**config.mk**
```make
export PLATFORM = ihp-sg13g2
export DESIGN_NAME = regfile_ctrl
export DESIGN_NICKNAME = d
export VERILOG_FILES = /design/src/rtl/regfile_ctrl_pkg.sv /design/src/rtl/regfile_ctrl_cmdbuf.sv /design/src/rtl/regfile_ctrl.sv
export SDC_FILE = /design/constraint.sdc
export NUM_CORES = 1
export LEC_CHECK = 0
export ABC_AREA = 0
export BUFFER_PORTS_ARGS = -buffer_cell sg13g2_buf_2
export CAP_MARGIN = 20
export CORE_UTILIZATION = 54
export DETAILED_ROUTE_END_ITERATION = 6
export GPL_TIMING_DRIVEN = 0
export PLACE_DENSITY = 0.93
export SYNTH_ARGS = -nofsm -noshare
export SYNTH_HDL_FRONTEND = slang
export SYNTH_SLANG_ARGS = --single-unit
```
**constraint.sdc**
```tcl
create_clock -name CLK -period 1.6 [get_ports CLK]
set_clock_uncertainty 0.1 [all_clocks]
set_input_delay 0.08 -clock CLK [delete_from_list [all_inputs] [get_ports CLK]]
set_output_delay 0.08 -clock CLK [all_outputs]
set_load 0.05 [all_outputs]
```
**src/rtl/regfile_ctrl_pkg.sv**
```systemverilog
// Shared types, constants and output decode for the regfile_ctrl sequencer.
// The optional skid buffer (REGFILE_CTRL_SKID_EN) reuses cmd_t from here.
package regfile_ctrl_pkg;

    localparam int SEL_W = 3;
    localparam logic [SEL_W-1:0] TMP_REG = 3'd7;

    typedef enum logic [2:0] {
        OP_NOP  = 3'd0,
        OP_MOV  = 3'd1,
        OP_ALU  = 3'd2,
        OP_SWAP = 3'd3,
        OP_AMOV = 3'd4,
        OP_AINC = 3'd5
    } op_t;

    typedef enum logic [1:0] {
        ST_IDLE = 2'd0,
        ST_EX1  = 2'd1,
        ST_EX2  = 2'd2,
        ST_EX3  = 2'd3
    } state_t;

    typedef struct packed {
        op_t              op;
        logic [SEL_W-1:0] dst;
        logic [SEL_W-1:0] src;
        logic [SEL_W-1:0] src2;
    } cmd_t;

    typedef struct packed {
        logic             main_assert_bar;
        logic             main_load_bar;
        logic             lhs_assert_bar;
        logic             rhs_assert_bar;
        logic             addr_assert_bar;
        logic             addr_load_bar;
        logic             addr_inc;
        logic             alu_assert_bar;
        logic             busy;
        logic             done;
        logic             err;
        logic [SEL_W-1:0] main_assert_sel;
        logic [SEL_W-1:0] main_load_sel;
        logic [SEL_W-1:0] lhs_assert_sel;
        logic [SEL_W-1:0] rhs_assert_sel;
        logic [SEL_W-1:0] addr_assert_sel;
        logic [SEL_W-1:0] addr_load_sel;
        logic [SEL_W-1:0] addr_inc_sel;
    } ctrl_out_t;

    function automatic ctrl_out_t idle_out();
        ctrl_out_t o;
        o = '0;
        o.main_assert_bar = 1'b1;
        o.main_load_bar   = 1'b1;
        o.lhs_assert_bar  = 1'b1;
        o.rhs_assert_bar  = 1'b1;
        o.addr_assert_bar = 1'b1;
        o.addr_load_bar   = 1'b1;
        o.alu_assert_bar  = 1'b1;
        return o;
    endfunction

    function automatic logic cmd_illegal(cmd_t c);
        return (c.op > OP_AINC) ||
               ((c.op == OP_SWAP) && ((c.src == TMP_REG) || (c.dst == TMP_REG)));
    endfunction

    // Illegal commands collapse to a single NOP-like cycle.
    function automatic state_t last_state(cmd_t c);
        if (cmd_illegal(c))       return ST_EX1;
        else if (c.op == OP_ALU)  return ST_EX2;
        else if (c.op == OP_SWAP) return ST_EX3;
        else                      return ST_EX1;
    endfunction

    function automatic ctrl_out_t with_mov(ctrl_out_t o_in, logic [SEL_W-1:0] from,
                                           logic [SEL_W-1:0] to);
        ctrl_out_t o;
        o = o_in;
        o.main_assert_bar = 1'b0;
        o.main_assert_sel = from;
        o.main_load_bar   = 1'b0;
        o.main_load_sel   = to;
        return o;
    endfunction

    function automatic ctrl_out_t decode_out(state_t st, cmd_t c);
        ctrl_out_t o;
        o = idle_out();
        if (st != ST_IDLE) begin
            o.busy = 1'b1;
            o.done = (st == last_state(c));
            if (cmd_illegal(c)) begin
                o.err = 1'b1;
            end else begin
                case (c.op)
                    OP_MOV: o = with_mov(o, c.src, c.dst);
                    OP_ALU: begin
                        o.lhs_assert_bar = 1'b0;
                        o.lhs_assert_sel = c.src;
                        o.rhs_assert_bar = 1'b0;
                        o.rhs_assert_sel = c.src2;
                        if (st == ST_EX2) begin
                            o.alu_assert_bar = 1'b0;
                            o.main_load_bar  = 1'b0;
                            o.main_load_sel  = c.dst;
                        end
                    end
                    OP_SWAP: begin
                        case (st)
                            ST_EX1:  o = with_mov(o, c.src, TMP_REG);
                            ST_EX2:  o = with_mov(o, c.dst, c.src);
                            default: o = with_mov(o, TMP_REG, c.dst);
                        endcase
                    end
                    OP_AMOV: begin
                        o.addr_assert_bar = 1'b0;
                        o.addr_assert_sel = c.src;
                        o.addr_load_bar   = 1'b0;
                        o.addr_load_sel   = c.dst;
                    end
                    OP_AINC: begin
                        o.addr_inc     = 1'b1;
                        o.addr_inc_sel = c.dst;
                    end
                    default: ;
                endcase
            end
        end
        return o;
    endfunction

endpackage

```
**src/rtl/regfile_ctrl_cmdbuf.sv**
```systemverilog
// One-entry command holding register used by regfile_ctrl when
// REGFILE_CTRL_SKID_EN is defined; lets a command be accepted while busy.
module regfile_ctrl_cmdbuf
    import regfile_ctrl_pkg::*;
(
    input  logic i_clk,
    input  logic i_rst,
    input  logic i_push,
    input  cmd_t i_cmd,
    input  logic i_pop,
    output logic o_full,
    output cmd_t o_cmd
);

    logic r_full;
    cmd_t r_cmd;

    always_ff @(posedge i_clk or posedge i_rst) begin
        if (i_rst) begin
            r_full <= 1'b0;
            r_cmd  <= '0;
        end else if (i_push) begin
            r_full <= 1'b1;
            r_cmd  <= i_cmd;
        end else if (i_pop) begin
            r_full <= 1'b0;
        end
    end

    assign o_full = r_full;
    assign o_cmd  = r_cmd;

endmodule

```
**src/rtl/regfile_ctrl.sv**
```systemverilog
// Register-transfer sequencer: expands one command into 1-3 cycles of registerfile strobes.
// Define REGFILE_CTRL_SKID_EN to add a one-entry buffer for back-to-back commands.
module regfile_ctrl
    import regfile_ctrl_pkg::*;
(
    input  logic             CLK,
    input  logic             RST,
    input  logic             CMD_VALID,
    output logic             CMD_READY,
    input  logic [2:0]       CMD_OP,
    input  logic [SEL_W-1:0] CMD_DST,
    input  logic [SEL_W-1:0] CMD_SRC,
    input  logic [SEL_W-1:0] CMD_SRC2,
    output logic             BUSY,
    output logic             DONE,
    output logic             CMD_ERR,
    output logic             MAIN_ASSERT_bar,
    output logic             MAIN_LOAD_bar,
    output logic             LHS_ASSERT_bar,
    output logic             RHS_ASSERT_bar,
    output logic             ADDR_ASSERT_bar,
    output logic             ADDR_LOAD_bar,
    output logic             ADDR_INC,
    output logic             ALU_ASSERT_bar,
    output logic [SEL_W-1:0] MAIN_ASSERT_SEL,
    output logic [SEL_W-1:0] MAIN_LOAD_SEL,
    output logic [SEL_W-1:0] LHS_ASSERT_SEL,
    output logic [SEL_W-1:0] RHS_ASSERT_SEL,
    output logic [SEL_W-1:0] ADDR_ASSERT_SEL,
    output logic [SEL_W-1:0] ADDR_LOAD_SEL,
    output logic [SEL_W-1:0] ADDR_INC_SEL
);

    state_t    r_state;
    cmd_t      r_cmd;
    ctrl_out_t r_out;

    state_t    w_state_nx;
    cmd_t      w_cmd_nx;
    cmd_t      w_in_cmd;
    logic      w_ready;
    logic      w_accept;
    logic      w_last;

    assign w_in_cmd = '{op: op_t'(CMD_OP), dst: CMD_DST, src: CMD_SRC, src2: CMD_SRC2};
    assign w_accept = CMD_VALID && w_ready;
    assign w_last   = (r_state == last_state(r_cmd));

`ifdef REGFILE_CTRL_SKID_EN
    logic w_buf_full;
    logic w_buf_push;
    logic w_buf_pop;
    cmd_t w_buf_cmd;

    regfile_ctrl_cmdbuf u_cmdbuf (
        .i_clk  (CLK),
        .i_rst  (RST),
        .i_push (w_buf_push),
        .i_cmd  (w_in_cmd),
        .i_pop  (w_buf_pop),
        .o_full (w_buf_full),
        .o_cmd  (w_buf_cmd)
    );

    assign w_ready = !w_buf_full;
`else
    assign w_ready = (r_state == ST_IDLE);
`endif

    always_comb begin
        w_state_nx = r_state;
        w_cmd_nx   = r_cmd;
`ifdef REGFILE_CTRL_SKID_EN
        w_buf_push = 1'b0;
        w_buf_pop  = 1'b0;
`endif
        if (r_state == ST_IDLE) begin
            if (w_accept) begin
                w_state_nx = ST_EX1;
                w_cmd_nx   = w_in_cmd;
            end
        end else if (!w_last) begin
            w_state_nx = (r_state == ST_EX1) ? ST_EX2 : ST_EX3;
`ifdef REGFILE_CTRL_SKID_EN
            w_buf_push = w_accept;
`endif
        end else begin
`ifdef REGFILE_CTRL_SKID_EN
            // Buffered command has priority; a direct accept only happens when it is empty.
            if (w_buf_full) begin
                w_state_nx = ST_EX1;
                w_cmd_nx   = w_buf_cmd;
                w_buf_pop  = 1'b1;
            end else if (w_accept) begin
                w_state_nx = ST_EX1;
                w_cmd_nx   = w_in_cmd;
            end else begin
                w_state_nx = ST_IDLE;
            end
`else
            w_state_nx = ST_IDLE;
`endif
        end
    end

    // Outputs are registered from the next state so they line up with r_state.
    always_ff @(posedge CLK or posedge RST) begin
        if (RST) begin
            r_state <= ST_IDLE;
            r_cmd   <= '0;
            r_out   <= idle_out();
        end else begin
            r_state <= w_state_nx;
            r_cmd   <= w_cmd_nx;
            r_out   <= decode_out(w_state_nx, w_cmd_nx);
        end
    end

    assign CMD_READY       = w_ready;
    assign BUSY            = r_out.busy;
    assign DONE            = r_out.done;
    assign CMD_ERR         = r_out.err;
    assign MAIN_ASSERT_bar = r_out.main_assert_bar;
    assign MAIN_LOAD_bar   = r_out.main_load_bar;
    assign LHS_ASSERT_bar  = r_out.lhs_assert_bar;
    assign RHS_ASSERT_bar  = r_out.rhs_assert_bar;
    assign ADDR_ASSERT_bar = r_out.addr_assert_bar;
    assign ADDR_LOAD_bar   = r_out.addr_load_bar;
    assign ADDR_INC        = r_out.addr_inc;
    assign ALU_ASSERT_bar  = r_out.alu_assert_bar;
    assign MAIN_ASSERT_SEL = r_out.main_assert_sel;
    assign MAIN_LOAD_SEL   = r_out.main_load_sel;
    assign LHS_ASSERT_SEL  = r_out.lhs_assert_sel;
    assign RHS_ASSERT_SEL  = r_out.rhs_assert_sel;
    assign ADDR_ASSERT_SEL = r_out.addr_assert_sel;
    assign ADDR_LOAD_SEL   = r_out.addr_load_sel;
    assign ADDR_INC_SEL    = r_out.addr_inc_sel;

endmodule

```
==> metrics.txt, run 1 <==
CP dominant cell by count=buf_2; Worst Path Max Fanout=7; fmax=0.668 GHz; Fillers=286; nets@finish=272; Metal4 routed WL=298 um; commonest non-fill, non-tap cell in the layout=buf_2; worst skew pair latency=0.23 ns; Metal3 wire length=2.63 mm; max-fanout violation count=0; critical path data arrival time=1.51 ns; Startpoint Class=register; overall routing resource usage=7.20%; Final Cycle Share=93.5%; clk slew on worst S/H paths=0.05 ns; Hold Vio Cnt, Final=0; Post-Place Cells=240; TritonCTS buffer count=9; initial core utilization=55.6%; commonest non-fill, non-tap cells in the layout=buf_2 (54), dfrbpq_1 (42), inv_1 (18), and2_1 (18); Yosys reg bits=44; CTS tree=built; clk buf depth=2; final global-route overflow total=0; Worst R2R Path Depth=8; Max rail drop VDD=7.45 mV; flop2flop setup slack=0.10 ns; synthesized instance count=184; placer congestion estimate=0.487; Top Ports=48; initial antenna violation count=0; Multi-input gate area=1220 um2; Crit. End Element=register; die height=116 um; register area share after synthesis=60.2%; mean area per synthesized cell=19.4 um2; first-pass GRT wire length=10.6 mm; vias in the first global route=1,572; HP Class=in2reg; pwr dens=922 nW/um2; min Tclk post-route=1.50 ns; WP buf/inv=2; Layout Cells excl Fill=259; FP Rows=21; First-pass DRT Iterations=4; Wirelength per Cell=26.0 um; Vias=1,590; CTS sink count=44; Critical R2R Launch=r_cmd[10]; hold wc startpoint=CMD_DST[1]; share of layout cells above drive strength 1=28.6%; # setup viols final=0; worst r2r dst=ADDR_LOAD_SEL[2]; dpl hpwl=5.03 mm; core outline area=6440 um2; Final Max Tran Viols=0; Hold Path Cell Cnt=2; initial DRC count=187; max capacitance violation total=0; DIE WIDTH=116 um; H-tree depth=3; setup ws final=0.103 ns; Vias/cell=6.14; Residual DRC=0; max_slew headroom=85.4%; ant diodes=0; syn nets=199; Max stage delay on crit path=0.22 ns; final WL=6.73 mm; area grow syn2layout=20.4%; n_taps=0; sequential cell area=2160 um2; leakage power=0.164 uW; status=finished clean; Root Buffer=buf_4; Worst Hold Path EP=r_cmd[7]; Detail Route Antenna Nets=0; synthesized area=3580 um2; Setup CP Type=reg2reg; top_reg_cell synth=dfrbpq_1; distinct cell type count after synthesis=30; Crit path required time=1.61 ns; Hold WS=0.0147 ns; pin count of the biggest net entering global routing=9; CP max stage cell=dfrbpq_1; Top delay family on crit path=simple AND/OR/NAND/NOR gates; port bufs=47; Die ar.=13,500 um2; CP Cell Sequence=nor2b_2, nand3_1, a22oi_1, a21o_1, buf_2, and4_1, buf_2, and2_1; synth warn=1; Metal2 wire length=3.81 mm; Least-Margin Pin Slew=0.365 ns; dpl ws=0.00317 ns
## layer usage
layer	global-route usage, %	part of all wire (%)	vias up
Metal1	-	-	807
Metal2	20.8	57	720
Metal3	9.54	39	63
Metal4	0	4.4	0
Metal5	0	0	-
## synth_stat cells, types with 2 or more instances
cell type,instances,area [um2]
nand2_1,6,43.5
buf_2,6,54.4
nor2_1,5,36.3
inv_1,14,76.2
and2_1,18,163
buf_1,2,14.5
and4_1,2,29.0
a221oi_1,5,72.6
a21o_1,3,38.1
nand2b_1,6,54.4
o21ai_1,12,109
nand3_1,8,72.6
nor2b_1,6,54.4
mux2_1,11,200
nand3b_1,2,25.4
a21oi_1,9,81.6
and3_1,5,63.5
or2_1,5,45.4
a22oi_1,2,21.7
nand4_1,4,43.5
dfrbpq_1,44,2160
## worst register-to-register path, delay by kind of cell (launching register included)
family	cells	stage delay [ns]
simple gates	4	0.60
compound gates	2	0.25
flops	1	0.22
buf+inv	2	0.22
## area by class of cell
class / instances / area share [%]
Sequential cell: 44 / 50.1
Clock buffer: 9 / 3.03
Timing Repair Buffer: 62 / 13.3
Inverter: 15 / 2.19
Buffer: 10 / 2.48
Clock inverter: 4 / 0.505
Multi-Input combinational cell: 115 / 28.4
## sequential cells by signal, summed over array words and instances, names as in the netlist, 2 cells and up
name             cells
ADDR_INC_SEL         3
MAIN_ASSERT_SEL      3
ADDR_ASSERT_SEL      3
r_state              2
LHS_ASSERT_SEL       3
RHS_ASSERT_SEL       3
r_cmd               12
MAIN_LOAD_SEL        3
ADDR_LOAD_SEL        3
## kinds of logic after synthesis
kind of cell / share of synthesized area [%]
AND/OR/NAND/NOR: 19.5
multiplexers: 5.58
buffers and inverters: 5.63
AO/OA/AOI/OAI: 9.02
flip-flops: 60.2
## how the worst max path moves through the flow
stage,depth (start not counted),end,slack (ns),from
after CTS,8,MAIN_ASSERT_SEL[2],0.07,r_state[1]
after global placement,9,MAIN_LOAD_SEL[0],0.10,r_state[1]
after floorplan,9,MAIN_LOAD_SEL[0],0.24,r_state[1]
after global routing,9,MAIN_LOAD_SEL[0],-0.05,r_state[1]
final,8,ADDR_LOAD_SEL[2],0.10,r_cmd[10]
after detailed placement,8,MAIN_ASSERT_SEL[2],0.003,r_state[1]
## stage by stage
| step | TNS, ns | power (uW) | utilization, % | instance area [um2] |
|---|---|---|---|---|
| after floorplan | 0 | 3110 | - | 3580 |
| after global placement | 0 | 3450 | 62.2 | 4000 |
| after detailed placement | 0 | 3500 | 63.2 | 4070 |
| after CTS | 0 | 3950 | 66.4 | 4270 |
| after global routing | -0.125 | 4170 | 66.9 | 4310 |
| final | 0 | 3970 | 66.9 | 4310 |
## power breakdown
part           switching [uW]  internal, uW
clock                     230           214
combinational             890           520
sequential                144          1970
total                    1260          2710
## what timing repair did
action,4_1_cts,5_1_grt
pin swaps,0,4
resized for setup,1,3
endpoints found under the setup margin,1,7
hold buffers,3,0
hold endpoints to repair,3,0
setup buffers,0,3
No activity file was read; power rests on OpenSTA's default activity.
==> run 2: changes to the inputs <==
--- a/config.mk
+++ b/config.mk
@@ -7,11 +7,11 @@
 export LEC_CHECK = 0
 export ABC_AREA = 0
 export BUFFER_PORTS_ARGS = -buffer_cell sg13g2_buf_2
-export CAP_MARGIN = 20
 export CORE_UTILIZATION = 54
 export DETAILED_ROUTE_END_ITERATION = 6
 export GPL_TIMING_DRIVEN = 0
 export PLACE_DENSITY = 0.93
+export SETUP_SLACK_MARGIN = 0.3
 export SYNTH_ARGS = -nofsm -noshare
 export SYNTH_HDL_FRONTEND = slang
 export SYNTH_SLANG_ARGS = --single-unit
==> run 2 against run 1 <==
Global-route usage rose by 1.0 points. Worst hold slack worse by 0.0047 ns. Utilization rose by 8.4 points. First-iteration DRC count grew 46%. Combinational power rose by 30%. Cell count increased by 16%. Wire length grew 22%. Largest power group unchanged.
==> metrics.txt, run 2 (synthesis gave the netlist of run 1 again) <==
status=finished clean; HP Class=in2reg; first-pass GRT wire length=12.2 mm (+14%); Top Ports=48 (unchanged); pwr dens=915 nW/um2 (-0.78%); Setup CP Type=reg2reg; Worst R2R Path Depth=9 (+1); pin count of the biggest net entering global routing=9 (unchanged); Detail Route Antenna Nets=0 (unchanged); Vias=1,829 (+15%); initial antenna violation count=0 (unchanged); Seq pwr share=47.9% (-5.4 points); Multi-input gate area=1280 um2 (+4.6%); setup TNS=0 ns (unchanged); fmax=0.689 GHz (+3.1%); Layout Cells excl Fill=301 (+16%); clk slew on worst S/H paths=0.05 ns (about the same); final WL=8.22 mm (+22%); port bufs=47 (unchanged); clk buf depth=2 (unchanged); worst skew pair latency=0.22 ns (about the same); NetSw=1430 uW (+13%); FP Rows=21 (unchanged); core outline area=6440 um2 (unchanged); placer congestion estimate=0.491 (+0.82%); switch share=32.3% (+0.42 points); CTS sink count=44 (unchanged); CTS tree=built; worst r2r dst=MAIN_LOAD_SEL[0]; Crit. End Element=register; Crit path required time=1.59 ns (-0.02 ns); Critical R2R Launch=r_state[0]; dpl hpwl=4.93 mm (-2.0%); Hold Vio Cnt, Final=0 (unchanged); initial DRC count=273 (+46%); max_slew headroom=89.8% (+4.4 points); commonest non-fill, non-tap cell in the layout=buf_2; TritonCTS buffer count=9 (unchanged); Clk pwr share=10.9% (-0.3 points); Setup crit start=r_state[0]; share of layout cells above drive strength 1=34.9% (+6.3 points); Fillers=247 (-14%); DIE WIDTH=116 um (unchanged); Die ar.=13,500 um2 (unchanged); Least-Margin Pin Slew=0.256 ns (-0.110 ns); Worst Path Max Fanout=7 (unchanged); max-fanout violation count=0 (unchanged); # setup viols final=0 (unchanged); ant diodes=0 (unchanged); nets@finish=311 (+14%); leakage power=0.143 uW (-13%); Int Power=3000 uW (+11%); crit path to=MAIN_LOAD_SEL[0]; Max rail drop VDD=9.23 mV (+24%); n_taps=0 (unchanged); Post-Place Cells=240 (unchanged); Most flops, register=r_cmd; Residual DRC=0 (unchanged); area grow syn2layout=35.5%; critical path data arrival time=1.44 ns (-0.07 ns); commonest non-fill, non-tap cells in the layout=buf_2 (55), buf_1 (41), dfrbpq_1 (36); Largest register FFs=12 (unchanged); First-pass DRT Iterations=4 (unchanged); vias in the first global route=1,722 (+9.5%); sequential cell area=2170 um2 (+0.50%); final global-route overflow total=0 (unchanged); flop2flop setup slack=0.15 ns (+0.05 ns); die height=116 um (unchanged); Vias/cell=6.08 (-1.0%); Startpoint Class=register; unrepaired setup endpoints after global routing=yes; H-tree depth=3 (unchanged); Wirelength per Cell=27.3 um (+5.1%); max capacitance violation total=0 (unchanged); Root Buffer=buf_4; Final Max Tran Viols=0 (unchanged); Gate power share=41.2% (+5.7 points); overall routing resource usage=8.24% (+1.0 points); Final Cycle Share=90.7% (-2.8 points); initial core utilization=55.6% (unchanged); min Tclk post-route=1.45 ns (-0.0451 ns)
run 2: cell types whose count changed in the layout (fill, tap and decap cells not counted), sizes merged:
| cell | previous run | this run |
|---|---|---|
| buf | 78 | 117 |
| dlygate4sd3 | 3 | 6 |
run 2: timing repair:
item / in CTS / in global routing
gates resized for setup: 23 / 14
setup buffers: 35 / 4
endpoints found under the hold margin: 4 / 2
hold buffers: 4 / 2
pin swaps: 18 / 12
endpoints found under the setup margin: 31 / 34
run 2: power groups by stage:
stage | Combinational, uW | Clock [uW] | Sequential, uW
after floorplan | 790 | 0 | 2330
after global placement | 1330 | 0 | 2120
after detailed placement | 1370 | 0 | 2130
after CTS | 1680 | 494 | 2110
after global routing | 1950 | 543 | 2150
final | 1830 | 485 | 2120
run 2: through the flow:
stage	area, um2	worst slack, ns	hold slack [ns]	power (uW)	util (%)
3_3_place_gp	4010	0.145	0.181	3450	62.2
5_1_grt	4850	0.0722	0.0000363	4650	75.3
4_1_cts	4720	0.219	0.000439	4290	73.3
6_report	4850	0.148	0.00996	4440	75.3
2_1_floorplan	3580	0.291	0.120	3120	-
3_5_place_dp	4070	0.0628	0.195	3500	63.3
run 2: routing by layer:
layer	global-route usage, %	routed length [um]	share of wire, %
Metal2	23.9	4480	54
Metal3	10.8	3010	37
Metal4	0.140	731	8.9
Metal5	0	0	0
run 2: worst min-delay path by stage:
stage	from	endpoint	depth (start not counted)	slack [ns]
after floorplan	CMD_SRC2[0]	r_cmd[0]	1	0.12
after global placement	CMD_SRC2[0]	r_cmd[0]	2	0.18
after detailed placement	CMD_SRC2[0]	r_cmd[0]	2	0.19
after CTS	CMD_SRC[2]	r_cmd[5]	2	0.0004
after global routing	CMD_SRC[1]	r_cmd[4]	2	0.00004
final	CMD_SRC[1]	r_cmd[4]	2	0.01
run 2: area by class of cell:
type,instances,share of cell area (%)
buffer,10,3.89
clock buffer,12,3.14
clock inverter,4,0.449
inverter,15,1.98
multi-input combinational,115,26.4
sequential,44,44.7
timing repair buffer,101,19.4
run 2: critical path, cell delays in order (launching register included):
cell	delay, ns
dfrbpq_2	0.19
or2_1	0.13
buf_8	0.09
inv_8	0.03
nand2_2	0.08
buf_1	0.10
a21o_2	0.17
o21ai_1	0.17
nand2_2	0.17
a21oi_1	0.10
==> run 3: changes to the inputs <==
--- a/config.mk
+++ b/config.mk
@@ -7,7 +7,9 @@
 export LEC_CHECK = 0
 export ABC_AREA = 0
 export BUFFER_PORTS_ARGS = -buffer_cell sg13g2_buf_2
+export CORE_ASPECT_RATIO = 0.9
 export CORE_UTILIZATION = 54
+export CTS_CLUSTER_SIZE = 8
 export DETAILED_ROUTE_END_ITERATION = 6
 export GPL_TIMING_DRIVEN = 0
 export PLACE_DENSITY = 0.93
==> run 3 against run 2 <==
Wire length down 4.5%. Register-to-register slack worse by 0.03 ns. Count of clock-buffer cells in the layout unchanged. Critical endpoint is now MAIN_ASSERT_SEL[0].
==> metrics.txt, run 3 (synthesis gave the netlist of run 1 again) <==
flop2flop setup slack=0.12 ns (-0.03 ns); Setup CP Type=reg2reg; dpl hpwl=5.08 mm (+3.0%); WP buf/inv=4 (+1); share of layout cells above drive strength 1=32.6% (-2.3 points); unrepaired setup endpoints after global routing=yes; port bufs=47 (unchanged); commonest non-fill, non-tap cell in the layout=buf_2; HP Class=in2reg; Seq pwr share=48.4% (+0.5 points); initial DRC count=172 (-37%); placer congestion estimate=0.522 (+6.3%); final instance area=4780 um2 (-1.4%); CTS tree=built; CP dominant cell by count=buf_8; Residual DRC=0 (unchanged); clk slew on worst S/H paths=0.05 ns (about the same); min Tclk post-route=1.48 ns (+0.0301 ns); Crit. End Element=register; CTS sink count=44 (unchanged); max-fanout violation count=0 (unchanged); final WL=7.85 mm (-4.5%); worst skew pair latency=0.22 ns (about the same); max capacitance violation total=0 (unchanged); Most flops, register=r_cmd; commonest non-fill, non-tap cells in the layout=buf_2 (54), buf_1 (50), dfrbpq_1 (34); vias in the first global route=1,801 (+4.6%); NetSw=1410 uW (-1.3%); Top Ports=48 (unchanged); n_taps=0 (unchanged); initial core utilization=55.4% (-0.17 points); FP Rows=20 (-4.8%); Post-DP Area=4070 um2 (unchanged); final global-route overflow total=0 (unchanged); TritonCTS buffer count=9 (unchanged); Clk pwr share=11.0% (about the same); Vias/cell=5.97 (-1.7%); setup TNS=0 ns (unchanged); initial antenna violation count=0 (unchanged); # setup viols final=0 (unchanged); pin count of the biggest net entering global routing=9 (unchanged); Worst Path Max Fanout=6 (-1); Detail Route Antenna Nets=0 (unchanged); die height=112 um (-3.6%); Root Buffer=buf_4; overall routing resource usage=8.17% (-0.073 points); First-pass DRT Iterations=4 (unchanged); critical path data arrival time=1.48 ns (+0.04 ns); area grow syn2layout=33.7%; switch share=32.1% (-0.14 points); Die ar.=13,600 um2 (about the same); Final Cycle Share=92.6% (+1.9 points); Largest register FFs=12 (unchanged); leakage power=0.142 uW (-0.20%); core outline area=6460 um2 (+0.31%); Final Max Tran Viols=0 (unchanged); first-pass GRT wire length=12.1 mm (about the same); Max rail drop VDD=6.73 mV (-27%); Top delay family on crit path=simple AND/OR/NAND/NOR gates; DIE WIDTH=121 um (+3.8%); Int Power=2980 uW (-0.68%); Hold Vio Cnt, Final=0 (unchanged); H-tree depth=3 (unchanged); pwr dens=919 nW/um2 (+0.51%); fin util=74.0% (-1.3 points); CP max stage cell=a221oi_1; max_slew headroom=90.8% (+1.0 points); Gate power share=40.7% (-0.5 points); nets@finish=314 (+0.96%); Least-Margin Pin Slew=0.230 ns (-0.0254 ns); Startpoint Class=register; Max stage delay on crit path=0.25 ns (+0.06 ns); Wirelength per Cell=25.8 um (-5.4%); Vias=1,816 (-0.71%); clk buf depth=2 (unchanged); status=finished clean; CP Cell Sequence=or2_1, buf_8, inv_8, buf_1, nand2_2, a221oi_1, and2_1, buf_8, nand3_1, a21oi_1; fmax=0.675 GHz (-2.0%); ant diodes=0 (unchanged); Crit path required time=1.59 ns (about the same)
[run 3: cell count changes in the layout (fill, tap and decap cells not counted), moves of 3 or more]
| cell | before | now |
|---|---|---|
| buf_1 | 41 | 50 |
| inv_2 | 1 | 4 |
| dlygate4sd3_1 | 6 | 3 |
| mux2_2 | 5 | 1 |
| mux2_1 | 6 | 10 |
| inv_1 | 17 | 14 |
[run 3: worst paths after layout]
check | from | endpoint | depth (start not counted)
setup / recovery | r_state[0] | MAIN_ASSERT_SEL[0] | 10
hold / removal | CMD_SRC[0] | r_cmd[3] | 2
setup reg to reg | r_state[0] | MAIN_ASSERT_SEL[0] | 10
hold reg to reg | r_cmd[2] | r_cmd[2] | 1
max in group asynchronous | RST | ALU_ASSERT_bar | 4
min in group asynchronous | RST | r_cmd[9] | 3
[run 3: layer usage]
metal / vias to the layer above / wire, um / global-route usage, %
Metal1: 895 / - / -
Metal2: 818 / 4020 / 21.9
Metal3: 100 / 3230 / 11.6
Metal4: 3 / 576 / 0.419
Metal5: - / 27 / 0
[run 3: layout make-up]
type | instances | area (um2)
clock inverter | 4 | 21.8
inverter | 15 | 102
clock buffer | 12 | 152
fill | 266 | 1680
timing repair buffer | 104 | 900
buffer | 10 | 189
sequential | 44 | 2170
multi-input combinational | 115 | 1240
[run 3: power by group through the flow]
stage	sequential, uW	clock (uW)	combinational [uW]
floorplan	2330	0	790
global placement	2130	0	1330
detailed placement	2130	0	1370
CTS	2110	486	1590
global route	2150	547	1910
finish	2130	482	1790
[run 3: repair_timing]
| item | 4_1_cts | 5_1_grt |
|---|---|---|
| pin swaps | 14 | 17 |
| gates resized for setup | 17 | 16 |
| endpoints found under the hold margin | 3 | 0 |
| hold buffers | 3 | 0 |
| setup buffers | 29 | 16 |
| setup endpoints to repair | 31 | 28 |
[run 3: per-stage QoR]
stage | total power (uW) | hold slack [ns] | worst slack [ns] | cells
floorplan | 3120 | 0.120 | 0.291 | 184
global route | 4610 | 0.00613 | 0.0417 | 304
finish | 4400 | 0.0231 | 0.118 | 304
detailed placement | 3500 | 0.196 | 0.0842 | 240
CTS | 4190 | 0.0169 | 0.221 | 288
global placement | 3450 | 0.180 | 0.141 | 231
